File: config.mk
export PLATFORM = asap7
export DESIGN_NAME = ids_scan_ctrl
export DESIGN_NICKNAME = d
export VERILOG_FILES = /design/src/rtl/ids_pkg.sv /design/src/rtl/ids_alarm_filter.sv /design/src/rtl/ids_scan_ctrl.sv
export SDC_FILE = /design/constraint.sdc
export NUM_CORES = 1
export LEC_CHECK = 0
export BUFFER_PORTS_ARGS = -buffer_cell BUFx2_ASAP7_75t_R
export CELL_PAD_IN_SITES_DETAIL_PLACEMENT = 1
export CELL_PAD_IN_SITES_GLOBAL_PLACEMENT = 2
export CORE_ASPECT_RATIO = 1.75
export CORE_MARGIN = 0.5
export CORE_UTILIZATION = 27
export CORNER = TC
export DETAILED_ROUTE_END_ITERATION = 8
export GPL_TIMING_DRIVEN = 0
export HOLD_SLACK_MARGIN = 2.0
export PLACE_DENSITY_LB_ADDON = 0.15
export SLEW_MARGIN = 20
export SYNTH_ARGS = -nofsm -noshare
export SYNTH_HDL_FRONTEND = slang
export SYNTH_SLANG_ARGS = --single-unit
File: constraint.sdc
# times in ps, capacitances in fF
create_clock -name clk -period 316 [get_ports clk]
set_input_delay 47.4 -clock clk [delete_from_list [all_inputs] [get_ports clk]]
set_output_delay 47.4 -clock clk [all_outputs]
set_load 2 [all_outputs]
File: src/rtl/ids_pkg.sv
// Shared types and defaults for the intrusion-detection histogram scan controller.
package ids_pkg;

    typedef enum logic [2:0] {
        S_IDLE,
        S_SWEEP,
        S_DRAIN,
        S_WAIT_CHI,
        S_CLEAR,
        S_DONE
    } state_t;

    localparam int          DEF_NUM_BINS   = 256;
    localparam logic [31:0] DEF_THRESHOLD  = 32'h0000_06A9;
    localparam int          DEF_ALARM_HITS = 2;
    localparam int          DEF_TIMEOUT    = 64;

    // Bits needed to hold 0..max_val, never less than one.
    function automatic int cnt_width(input int max_val);
        return (max_val < 2) ? 1 : $clog2(max_val + 1);
    endfunction

endpackage

File: src/rtl/ids_alarm_filter.sv
// Turns per-window chi-squared verdicts into a debounced alarm and a verdict count.
module ids_alarm_filter
    import ids_pkg::*;
#(
    parameter logic [31:0] THRESHOLD  = DEF_THRESHOLD,
    parameter int          ALARM_HITS = DEF_ALARM_HITS
) (
    input  logic        clk,
    input  logic        rst,
    input  logic        accept,
    input  logic [31:0] chi_in,
    output logic        is_attacked,
    output logic [15:0] window_cnt
);

    localparam int             HW       = cnt_width(ALARM_HITS);
    localparam logic [HW-1:0]  HITS_MAX = HW'(ALARM_HITS);

    logic [HW-1:0] hit_cnt_reg, hit_cnt_next;
    logic          attacked_reg, attacked_next;
    logic [15:0]   window_cnt_reg, window_cnt_next;

    always_comb begin
        hit_cnt_next    = hit_cnt_reg;
        attacked_next   = attacked_reg;
        window_cnt_next = window_cnt_reg;
        if (accept) begin
            window_cnt_next = window_cnt_reg + 16'd1;
            if (chi_in <= THRESHOLD) begin
                hit_cnt_next  = (hit_cnt_reg == HITS_MAX) ? HITS_MAX : hit_cnt_reg + HW'(1);
                attacked_next = (hit_cnt_next == HITS_MAX);
            end else begin
                // Any clean window breaks the run of suspicious ones.
                hit_cnt_next  = '0;
                attacked_next = 1'b0;
            end
        end
    end

    always_ff @(posedge clk) begin
        if (!rst) begin
            hit_cnt_reg    <= '0;
            attacked_reg   <= 1'b0;
            window_cnt_reg <= '0;
        end else begin
            hit_cnt_reg    <= hit_cnt_next;
            attacked_reg   <= attacked_next;
            window_cnt_reg <= window_cnt_next;
        end
    end

    assign is_attacked = attacked_reg;
    assign window_cnt  = window_cnt_reg;

endmodule

File: src/rtl/ids_scan_ctrl.sv
// Window controller: sweeps the E/O histograms to the chi-squared engine, waits for the
// verdict, clears the O histogram and hands the verdict to the alarm filter.
module ids_scan_ctrl
    import ids_pkg::*;
#(
    parameter int          NUM_BINS   = DEF_NUM_BINS,
    parameter logic [31:0] THRESHOLD  = DEF_THRESHOLD,
    parameter int          ALARM_HITS = DEF_ALARM_HITS,
    parameter int          TIMEOUT    = DEF_TIMEOUT
) (
    input  logic        clk,
    input  logic        rst,
    input  logic        start,
    output logic        busy,
    output logic        done,
    output logic [7:0]  addr,
    output logic        rd_en,
    input  logic [15:0] e_rd,
    input  logic [15:0] o_rd,
    output logic [15:0] e_out,
    output logic [15:0] o_out,
    output logic        pair_vld,
    output logic        pair_last,
    input  logic [31:0] chi_in,
    input  logic        chi_vld,
    output logic        o_we,
    output logic        is_attacked,
    output logic        timeout_err,
    output logic [15:0] window_cnt
);

    localparam logic [7:0]    LAST_ADDR = 8'(NUM_BINS - 1);
    localparam int            WW        = cnt_width(TIMEOUT);
    localparam logic [WW-1:0] WAIT_LAST = WW'(TIMEOUT - 1);

    state_t        state_reg, state_next;
    logic [7:0]    addr_reg, addr_next;
    logic [WW-1:0] wait_reg, wait_next;
    logic          timeout_err_reg, timeout_err_next;
    logic          pair_vld_reg;
    logic          accept;

    always_comb begin
        state_next       = state_reg;
        addr_next        = addr_reg;
        wait_next        = wait_reg;
        timeout_err_next = timeout_err_reg;
        accept           = 1'b0;
        busy             = 1'b1;
        done             = 1'b0;
        rd_en            = 1'b0;
        o_we             = 1'b0;
        case (state_reg)
            S_IDLE: begin
                busy = 1'b0;
                if (start) begin
                    state_next       = S_SWEEP;
                    addr_next        = '0;
                    timeout_err_next = 1'b0;
                end
            end
            S_SWEEP: begin
                rd_en = 1'b1;
                if (addr_reg == LAST_ADDR) begin
                    state_next = S_DRAIN;
                    addr_next  = '0;
                end else begin
                    addr_next = addr_reg + 8'd1;
                end
            end
            S_DRAIN: begin
                state_next = S_WAIT_CHI;
                wait_next  = '0;
            end
            S_WAIT_CHI: begin
                // A verdict on the final allowed cycle beats the timeout.
                if (chi_vld) begin
                    accept     = 1'b1;
                    state_next = S_CLEAR;
                end else if (wait_reg == WAIT_LAST) begin
                    timeout_err_next = 1'b1;
                    state_next       = S_CLEAR;
                end else begin
                    wait_next = wait_reg + WW'(1);
                end
            end
            S_CLEAR: begin
                o_we = 1'b1;
                if (addr_reg == LAST_ADDR) begin
                    state_next = S_DONE;
                    addr_next  = '0;
                end else begin
                    addr_next = addr_reg + 8'd1;
                end
            end
            S_DONE: begin
                done       = 1'b1;
                state_next = S_IDLE;
            end
            default: state_next = S_IDLE;
        endcase
    end

    always_ff @(posedge clk) begin
        if (!rst) begin
            state_reg       <= S_IDLE;
            addr_reg        <= '0;
            wait_reg        <= '0;
            timeout_err_reg <= 1'b0;
            pair_vld_reg    <= 1'b0;
        end else begin
            state_reg       <= state_next;
            addr_reg        <= addr_next;
            wait_reg        <= wait_next;
            timeout_err_reg <= timeout_err_next;
            pair_vld_reg    <= (state_reg == S_SWEEP);
        end
    end

    // The RAM output register is the pipeline stage for the bin pair; it is only
    // forwarded while a pair is valid so the engine never sees stale data.
    assign e_out       = pair_vld_reg ? e_rd : 16'h0000;
    assign o_out       = pair_vld_reg ? o_rd : 16'h0000;
    assign pair_vld    = pair_vld_reg;
    assign pair_last   = (state_reg == S_DRAIN);
    assign addr        = addr_reg;
    assign timeout_err = timeout_err_reg;

    ids_alarm_filter #(
        .THRESHOLD  (THRESHOLD),
        .ALARM_HITS (ALARM_HITS)
    ) u_alarm (
        .clk         (clk),
        .rst         (rst),
        .accept      (accept),
        .chi_in      (chi_in),
        .is_attacked (is_attacked),
        .window_cnt  (window_cnt)
    );

endmodule

==> results.cfg, run 1 <==
[clocking]
root_buffer = BUFx4
cts_tree = built
cts.htree.levels = 2
cts_setup_buffers = 0
cts_hold_buf = 0
numCtsBuffers = 5
clk_latency_ps = 55
cts_resized = 0
cts.sinks = 38
clk_pin_slew_ps = 22
clockBufferDepth = 2

[yosys]
syn-num-nets = 357
synth.avg_cell_area_sq_um = 0.116
synth.most_common_cell = AND2x2
synth_warnings = 1
async_flop_share = 0
netlist_instances = 289
synth_top_area_frac = 0.331
synthTopCellsByCount = AND2x2, INVx1, DFFHQNx1
synth_area_sq_um = 33.5
ys_seq_area_frac = 0.331
synth.distinct_cells = 32
ys_seq_elements = 38
yosys.area.top_type = DFFHQNx1
synth_ff_type = DFFHQNx1
ys_top_cells_by_area = DFFHQNx1, AND2x2, OA21x2

[timing]
holdWs_ps = 29.9
finClkSkew_ps = 2.87
setup_viol = 0
fin_setup_tns_ps = 0
period_minus_slack_ps = 291
grt_setup_unrepaired = no
period_share = 0.920
finalHoldViolations = 0
tightest_slew_ps = 57.0
slew_headroom = 0.822
drv_slew = 0
fmax_ghz = 3.44

[cells_and_area]
finalNetCount = 494
multi_input_area_sq_um = 19.1
drive_gt1_frac = 0.592
area_growth_pct = 39.6
diodes = 0
largest_register_ffs = 16
fill_cells = 857
regArea_sq_um = 11.1

[worst_hold_path]
hold_class = primary input to register

[detailed_routing]
drtIter0Drc = 13
drcViolationCount = 0
route.m4.wl_um = 56
drt_wl_total_um = 863
wl_m3_um = 444
via_count = 2967
drtAntennaViolNets = 0
wl_m2_um = 277
firstDrtPassIters = 3
wl_per_cell_um = 1.62
vias_per_cell = 5.56

[critical_path]
worst-setup-path-type = register to register
cp-start-kind = register
worstPathArrival_ps = 334
critPathCaptureType = register
crit_fanout = 6
crit_required_ps = 360

[outcome]
outcome = complete, no violations

[placement]
gp_congestion = 0.519
numPortBuffers = 130
hpwl_um = 723

[die]
die_area_sq_um = 148
ios = 132
die_h_um = 15.7
start_util = 0.275
rows = 54
die_w_um = 9.42
core_area_sq_um = 122

[pwr]
p_leak_nw = 48.0
irDropWorstVdd_mv = 2.25
power_density_nw_per_um2 = 8800

[global_route]
grt_util_all_layers = 0.0722
grt_pass1_vias = 3122
grt_max_degree = 11
grt.overflow.total = 0
grt_pass1_wl_mm = 1.37

[job]
drv_cap = 0
-- layout by cell type, fill, tap and decap left out, types with 9 or more instances in the layout --
| master | n |
|---|---|
| OA21x2 | 21 |
| OAI21x1 | 10 |
| OR4x1 | 10 |
| DFFHQNx1 | 38 |
| OR2x2 | 10 |
| AND2x2 | 49 |
| BUFx2 | 142 |
| OR3x1 | 11 |
| AND3x1 | 21 |
| INVx1 | 41 |
| NAND2x1 | 9 |
-- worst paths after layout --
check | start | to | slack, ps | cells after the start
min reg2reg | wait_reg[6] | wait_reg[6] | 65 | 2
max reg2reg | wait_reg[2] | wait_reg[4] | 25 | 6
max | wait_reg[2] | wait_reg[4] | 25 | 6
min | rst | addr[6] | 30 | 3
-- cell families after synthesis --
kind of cell | synth area share
compound gates | 0.171
buf+inv | 0.0987
flops | 0.331
simple gates | 0.370
xor+xnor | 0.0291
-- power breakdown --
group,switching (mW),internal [mW]
Clock,0.0452,0.0349
Sequential,0.00404,0.153
Combinational,0.0880,0.0869
-- stage by stage --
stage	setup WS (ps)	instance area [sq um]	power, mW	util	std cells
global route	15.6	46.8	0.429	0.384	534
CTS	24.0	46.8	0.417	0.384	534
floorplan	34.7	33.5	0.286	-	289
global placement	22.6	46.1	0.340	0.378	527
finish	25.3	46.8	0.412	0.384	534
detailed placement	21.6	46.1	0.340	0.378	527
-- routing by layer --
| metal | global-route usage | share of wire |
|---|---|---|
| M5 | 0.0381 | 0.098 |
| M6 | 0 | 0 |
| M2 | 0.122 | 0.32 |
| M3 | 0.164 | 0.51 |
| M7 | 0 | 0 |
| M4 | 0.0226 | 0.065 |
-- cell type report --
type                       count  share of cell area
tap                          108              0.0673
clock buffer                   7              0.0140
buffer                        16              0.0305
inverter                      42              0.0402
multi-input combinational    193               0.409
sequential                    38               0.237
timing repair buffer         130               0.202
-- critical path: stages (launching register included) --
cell and delay [ps]:
DFFHQNx1 72, OR4x1 52, OR4x1 56, AO21x1 30, BUFx3 26, NAND2x1 16
AND3x1 25
(Power assumes the default switching activity.)
==> inputs of run 2 (changes only) <==
Settings changed: CORE_MARGIN 0.5 to default.
==> run 2 against run 1 <==
Effect of this change: setup slack got worse by 2.9 ps; worst hold slack got worse by 2.8 ps; non-clock buffer count unchanged; first-iteration DRC count increased to 4.6 times the previous value; sequential share of layout area decreased by 0.12 points; flip-flop and latch count unchanged; sequential power about the same; clock power increased by 24%; clock-buffer cell count increased by 1; wire length increased by 11%; final cell count increased by 0.19%.
==> results.cfg, run 2 (same netlist as run 1, synthesis figures left out) <==
[detailed_routing]
drcViolationCount = 0
firstDrtPassIters = 3
via_count = 2997
wl_per_cell_um = 1.79
vias_per_cell = 5.60
drtIter0Drc = 60
drt_wl_total_um = 956
drtAntennaViolNets = 0

[cells_and_area]
regArea_sq_um = 11.1
fill_cells = 850
diodes = 0
drive_gt1_frac = 0.593
final_common_cell = BUFx2
area_growth_pct = 40.4
finish.instance_area_sq_um = 47.0
instances_no_fill = 535
layout_common_cells = BUFx2, AND2x2, INVx1
post-route-util = 0.386
finalNetCount = 494
multi_input_area_sq_um = 19.1
largest_register_ffs = 16

[worst_hold_path]
hold_class = primary input to register

[critical_path]
cp_cell_sequence = OR4x1 > OR4x1 > AO21x1 > BUFx3 > NAND2x1 > AND3x1
worst-setup-path-type = register to register
cp-start-kind = register
r2r-end = wait_reg[4]
regToRegStartpoint = wait_reg[2]
crit_fanout = 6
worstPathArrival_ps = 338
max_stage_delay_ps = 73
critPathCaptureType = register
crit_path_end = wait_reg[4]
crit_required_ps = 361
cp_common_cell = OR4x1
crit_start = wait_reg[2]
cp_slowest_cell = DFFHQNx1
r2r_setup_slack_ps = 22
worstRegToRegCells = 6

[timing]
drv_slew = 0
period_share = 0.929
period_minus_slack_ps = 294
fin_setup_tns_ps = 0
setup_viol = 0
tightest_slew_ps = 56.4
finClkSkew_ps = 3.76
finalHoldViolations = 0
fmax_ghz = 3.41
slew_headroom = 0.824
setup_ws_ps = 22.4
grt_setup_unrepaired = no
holdWs_ps = 27.1

[placement]
post-place-ws_ps = 22.2
dp.cells = 527
numPortBuffers = 130
gp_congestion = 0.515
dpl_cell_area_sq_um = 46.1
hpwl_um = 821

[pwr]
p_leak_nw = 48.4
power_density_nw_per_um2 = 9180
p_total_uw = 432
irDropWorstVdd_mv = 2.02

[global_route]
grt.overflow.total = 0
grt_util_all_layers = 0.0680
grt_max_degree = 12
grt_pass1_vias = 3174
grt_pass1_wl_mm = 1.51

[clocking]
cts_setup_buffers = 0
cts.htree.levels = 2
root_buffer = BUFx4
numCtsBuffers = 5
cts.sinks = 38
clk_latency_ps = 57
cts_resized = 0
cts_tree = built
clk_pin_slew_ps = 24
cts_hold_buf = 0
clockBufferDepth = 2

[outcome]
outcome = complete, no violations

[die]
die_w_um = 10.4
ios = 132
start_util = 0.275
rows = 54
die_h_um = 16.7
core_area_sq_um = 122
die_area_sq_um = 174

[job]
drv_cap = 0
run 2: cell types whose count changed in the layout (fill, tap and decap cells not counted):
cell | previous run | this run
BUFx2 | 142 | 141
BUFx4f | 0 | 1
BUFx10 | 0 | 1
run 2: worst min path at each step:
stage	start	endpoint	slack [ps]	cells past startpoint
after global routing	rst	addr[6]	27	3
after floorplan	wait_reg[6]	wait_reg[6]	61	2
final	rst	addr[6]	27	3
after global placement	wait_reg[6]	wait_reg[6]	65	2
after CTS	rst	addr[6]	27	3
after detailed placement	wait_reg[6]	wait_reg[6]	65	2
run 2: cell type report:
type	count	share of cell area
plain buffers	16	0.0304
repair buffers	130	0.201
clock buffers	8	0.0192
inverters	42	0.0400
flip-flops and latches	38	0.236
multi-input cells	193	0.407
well taps	108	0.0669
run 2: metal layers:
| metal | vias to the layer above | track usage | routed length, um |
|---|---|---|---|
| M1 | 1242 | - | - |
| M2 | 1505 | 0.107 | 292 |
| M3 | 162 | 0.158 | 505 |
| M4 | 88 | 0.0269 | 65 |
| M5 | 0 | 0.0372 | 93 |
| M6 | 0 | 0 | 0 |
| M7 | - | 0 | 0 |
run 2: critical path: cells and delay by family, from the launching register on:
kind	cells	cell delay [ps]
buffers and inverters	1	26
and+or+nand+nor	4	150
DFF	1	73
AOI/OAI and AO/OA	1	30
run 2: report_power, final:
group	internal [mW]	total, mW	switching (mW)	leakage [nW]
clock network	0.0507	0.0998	0.0491	1.11
logic	0.0870	0.176	0.0885	38.9
registers	0.153	0.157	0.00397	8.33
==> inputs of run 3 (changes only) <==
Settings changed: CTS_CLUSTER_SIZE from default to 10, SYNTH_HIERARCHICAL from default to 1, SYNTH_MINIMUM_KEEP_SIZE from default to 0.
==> run 3 against run 2 <==
Effect of this change: clock skew shrank 0.58 ps; die area shrank 0.76%; register-to-register slack lost 13 ps; synthesized cell count is the same; worst hold slack gained 9.0 ps; via count grew 1.5%; critical path type unchanged; largest cell class unchanged.
==> results.cfg, run 3 <==
[outcome]
outcome = complete, no violations

[yosys]
synth.most_common_cell = INVx1
ys_seq_area_frac = 0.334
synth_top_area_frac = 0.334
ys_top_cells_by_area = DFFHQNx1, AND2x2, INVx1
netlist_instances = 289
synth.avg_cell_area_sq_um = 0.115
synth_area_sq_um = 33.2
synth_warnings = 33
synthTopCellsByCount = INVx1, AND2x2, DFFHQNx1
syn-num-nets = 357
synth_ff_type = DFFHQNx1
synth.distinct_cells = 27
ys_seq_elements = 38
async_flop_share = 0
yosys.area.top_type = DFFHQNx1

[detailed_routing]
drtAntennaViolNets = 0
drtIter0Drc = 25
drcViolationCount = 0
wl_per_cell_um = 1.96
drt_wl_total_mm = 1.07
vias_per_cell = 5.56
via_count = 3042
firstDrtPassIters = 4

[cells_and_area]
fill_cells = 856
layout_common_cells = BUFx2, INVx1, AND2x2
drive_gt1_frac = 0.535
finalNetCount = 506
area_growth_pct = 46.3
diodes = 0
post-route-util = 0.401
final_common_cell = BUFx2
largest_register_ffs = 16

[clocking]
cts.htree.levels = 2
clk_latency_ps = 57
numCtsBuffers = 5
clk_pin_slew_ps = 27
root_buffer = BUFx4
cts.sinks = 38
cts_hold_buf = 0
cts_tree = built
clockBufferDepth = 2

[timing]
setup_ws_ps = 9.66
fmax_ghz = 3.26
slew_headroom = 0.730
tightest_slew_ps = 86.3
finalHoldViolations = 0
period_share = 0.969
setup_viol = 0
finClkSkew_ps = 3.18
grt_setup_unrepaired = no
drv_slew = 0
period_minus_slack_ps = 306
holdWs_ps = 36.1

[die]
die_area_sq_um = 173
rows = 54
start_util = 0.274
die_h_um = 16.7
core_area_sq_um = 121
die_w_um = 10.4
ios = 132

[pwr]
clockPowerShare = 0.264
p_leak_nw = 49.3
power_frac_seq = 0.291
p_int_uw = 369
comb_power_share = 0.445
swShare = 0.342
power_density_nw_per_um2 = 11500
p_switching_uw = 191
p_total_uw = 560
irDropWorstVdd_mv = 3.27

[global_route]
grt_util_all_layers = 0.0762
grt_max_degree = 14
grt_pass1_wl_mm = 1.66
grt_pass1_vias = 3191
grt.overflow.total = 0

[critical_path]
cp_common_cell = OR3x1
cp-start-kind = register
crit_start = wait_reg[1]
worst-setup-path-type = register to register
max_stage_delay_ps = 72
regToRegStartpoint = wait_reg[1]
crit_fanout = 6
worstPathArrival_ps = 360
crit_required_ps = 370
critPathCaptureType = register
cp_cell_sequence = OR5x1 > OR3x1 > AO222x2 > OR3x1 > OA211x2
cp_slowest_cell = DFFHQNx1

[worst_hold_path]
hold_class = primary input to register
worstHoldStart = chi_in[14]

[placement]
hpwl_um = 902
numPortBuffers = 131
gp_congestion = 0.541
post-place-ws_ps = -43.4

[job]
drv_cap = 0
==> run 3: worst max-delay path: cells and delay by family (launching register included) <==
kind	cells	cell delay, ps
and+or+nand+nor	3	141
DFF	1	72
AOI/OAI and AO/OA	2	88
==> run 3: what timing repair did <==
action / in CTS / in global routing
setup endpoints to repair: 9 / 9
gates resized for setup: 1 / 1
cloned: 1 / 0
pin swaps: 3 / 3
setup buffers: 9 / 2
==> run 3: metrics by stage <==
| stage | cells | TNS (ps) | cell area (sq um) |
|---|---|---|---|
| after floorplan | 289 | -85.6 | 33.4 |
| after global placement | 528 | -233 | 46.1 |
| after detailed placement | 528 | -257 | 46.1 |
| after CTS | 546 | -29.7 | 48.4 |
| after global routing | 547 | 0 | 48.6 |
| final | 547 | 0 | 48.6 |
==> run 3: kinds of logic (layout without fill, tap and decap cells) <==
| group | count (synthesis) | count (layout) | share of synthesized area |
|---|---|---|---|
| AOI/OAI and AO/OA | 46 | 46 | 0.153 |
| xor gates and xnor gates | 8 | 8 | 0.0404 |
| buffers and inverters | 60 | 210 | 0.0948 |
| DFF | 38 | 38 | 0.334 |
| and+or+nand+nor | 137 | 137 | 0.378 |
==> run 3: area by class of cell <==
| type | count | area (sq um) | share of cell area |
|---|---|---|---|
| timing repair buffer | 143 | 10.6 | 0.218 |
| inverter | 47 | 2.11 | 0.0435 |
| clock inverter | 1 | 0.0729 | 0.00150 |
| sequential | 38 | 11.1 | 0.228 |
| clock buffer | 7 | 1.39 | 0.0285 |
| buffer | 12 | 1.02 | 0.0210 |
| multi-input combinational | 191 | 19.2 | 0.394 |
| tap | 108 | 3.15 | 0.0648 |
==> run 3: layer usage <==
layer	vias up	track usage	wire length, um
M4	85	0.0225	61
M7	-	0	0
M6	0	0	0
M2	1525	0.126	337
M3	178	0.174	579
M5	0	0.0455	96
M1	1254	-	-
==> run 3: power groups by stage <==
stage | clock [mW] | combinational (mW) | sequential (mW)
floorplan | 0 | 0.168 | 0.172
global placement | 0 | 0.231 | 0.174
detailed placement | 0 | 0.231 | 0.174
CTS | 0.150 | 0.251 | 0.162
global route | 0.154 | 0.262 | 0.163
finish | 0.148 | 0.249 | 0.163
==> run 3: worst paths after layout <==
check	depth (start not counted)	slack (ps)	to
worst min register to register	2	59	wait_reg[6]
worst max-delay path	5	10	state_reg[1]
worst min-delay path	4	36	u_alarm/hit_cnt_reg[0]
worst max register to register	5	10	state_reg[1]
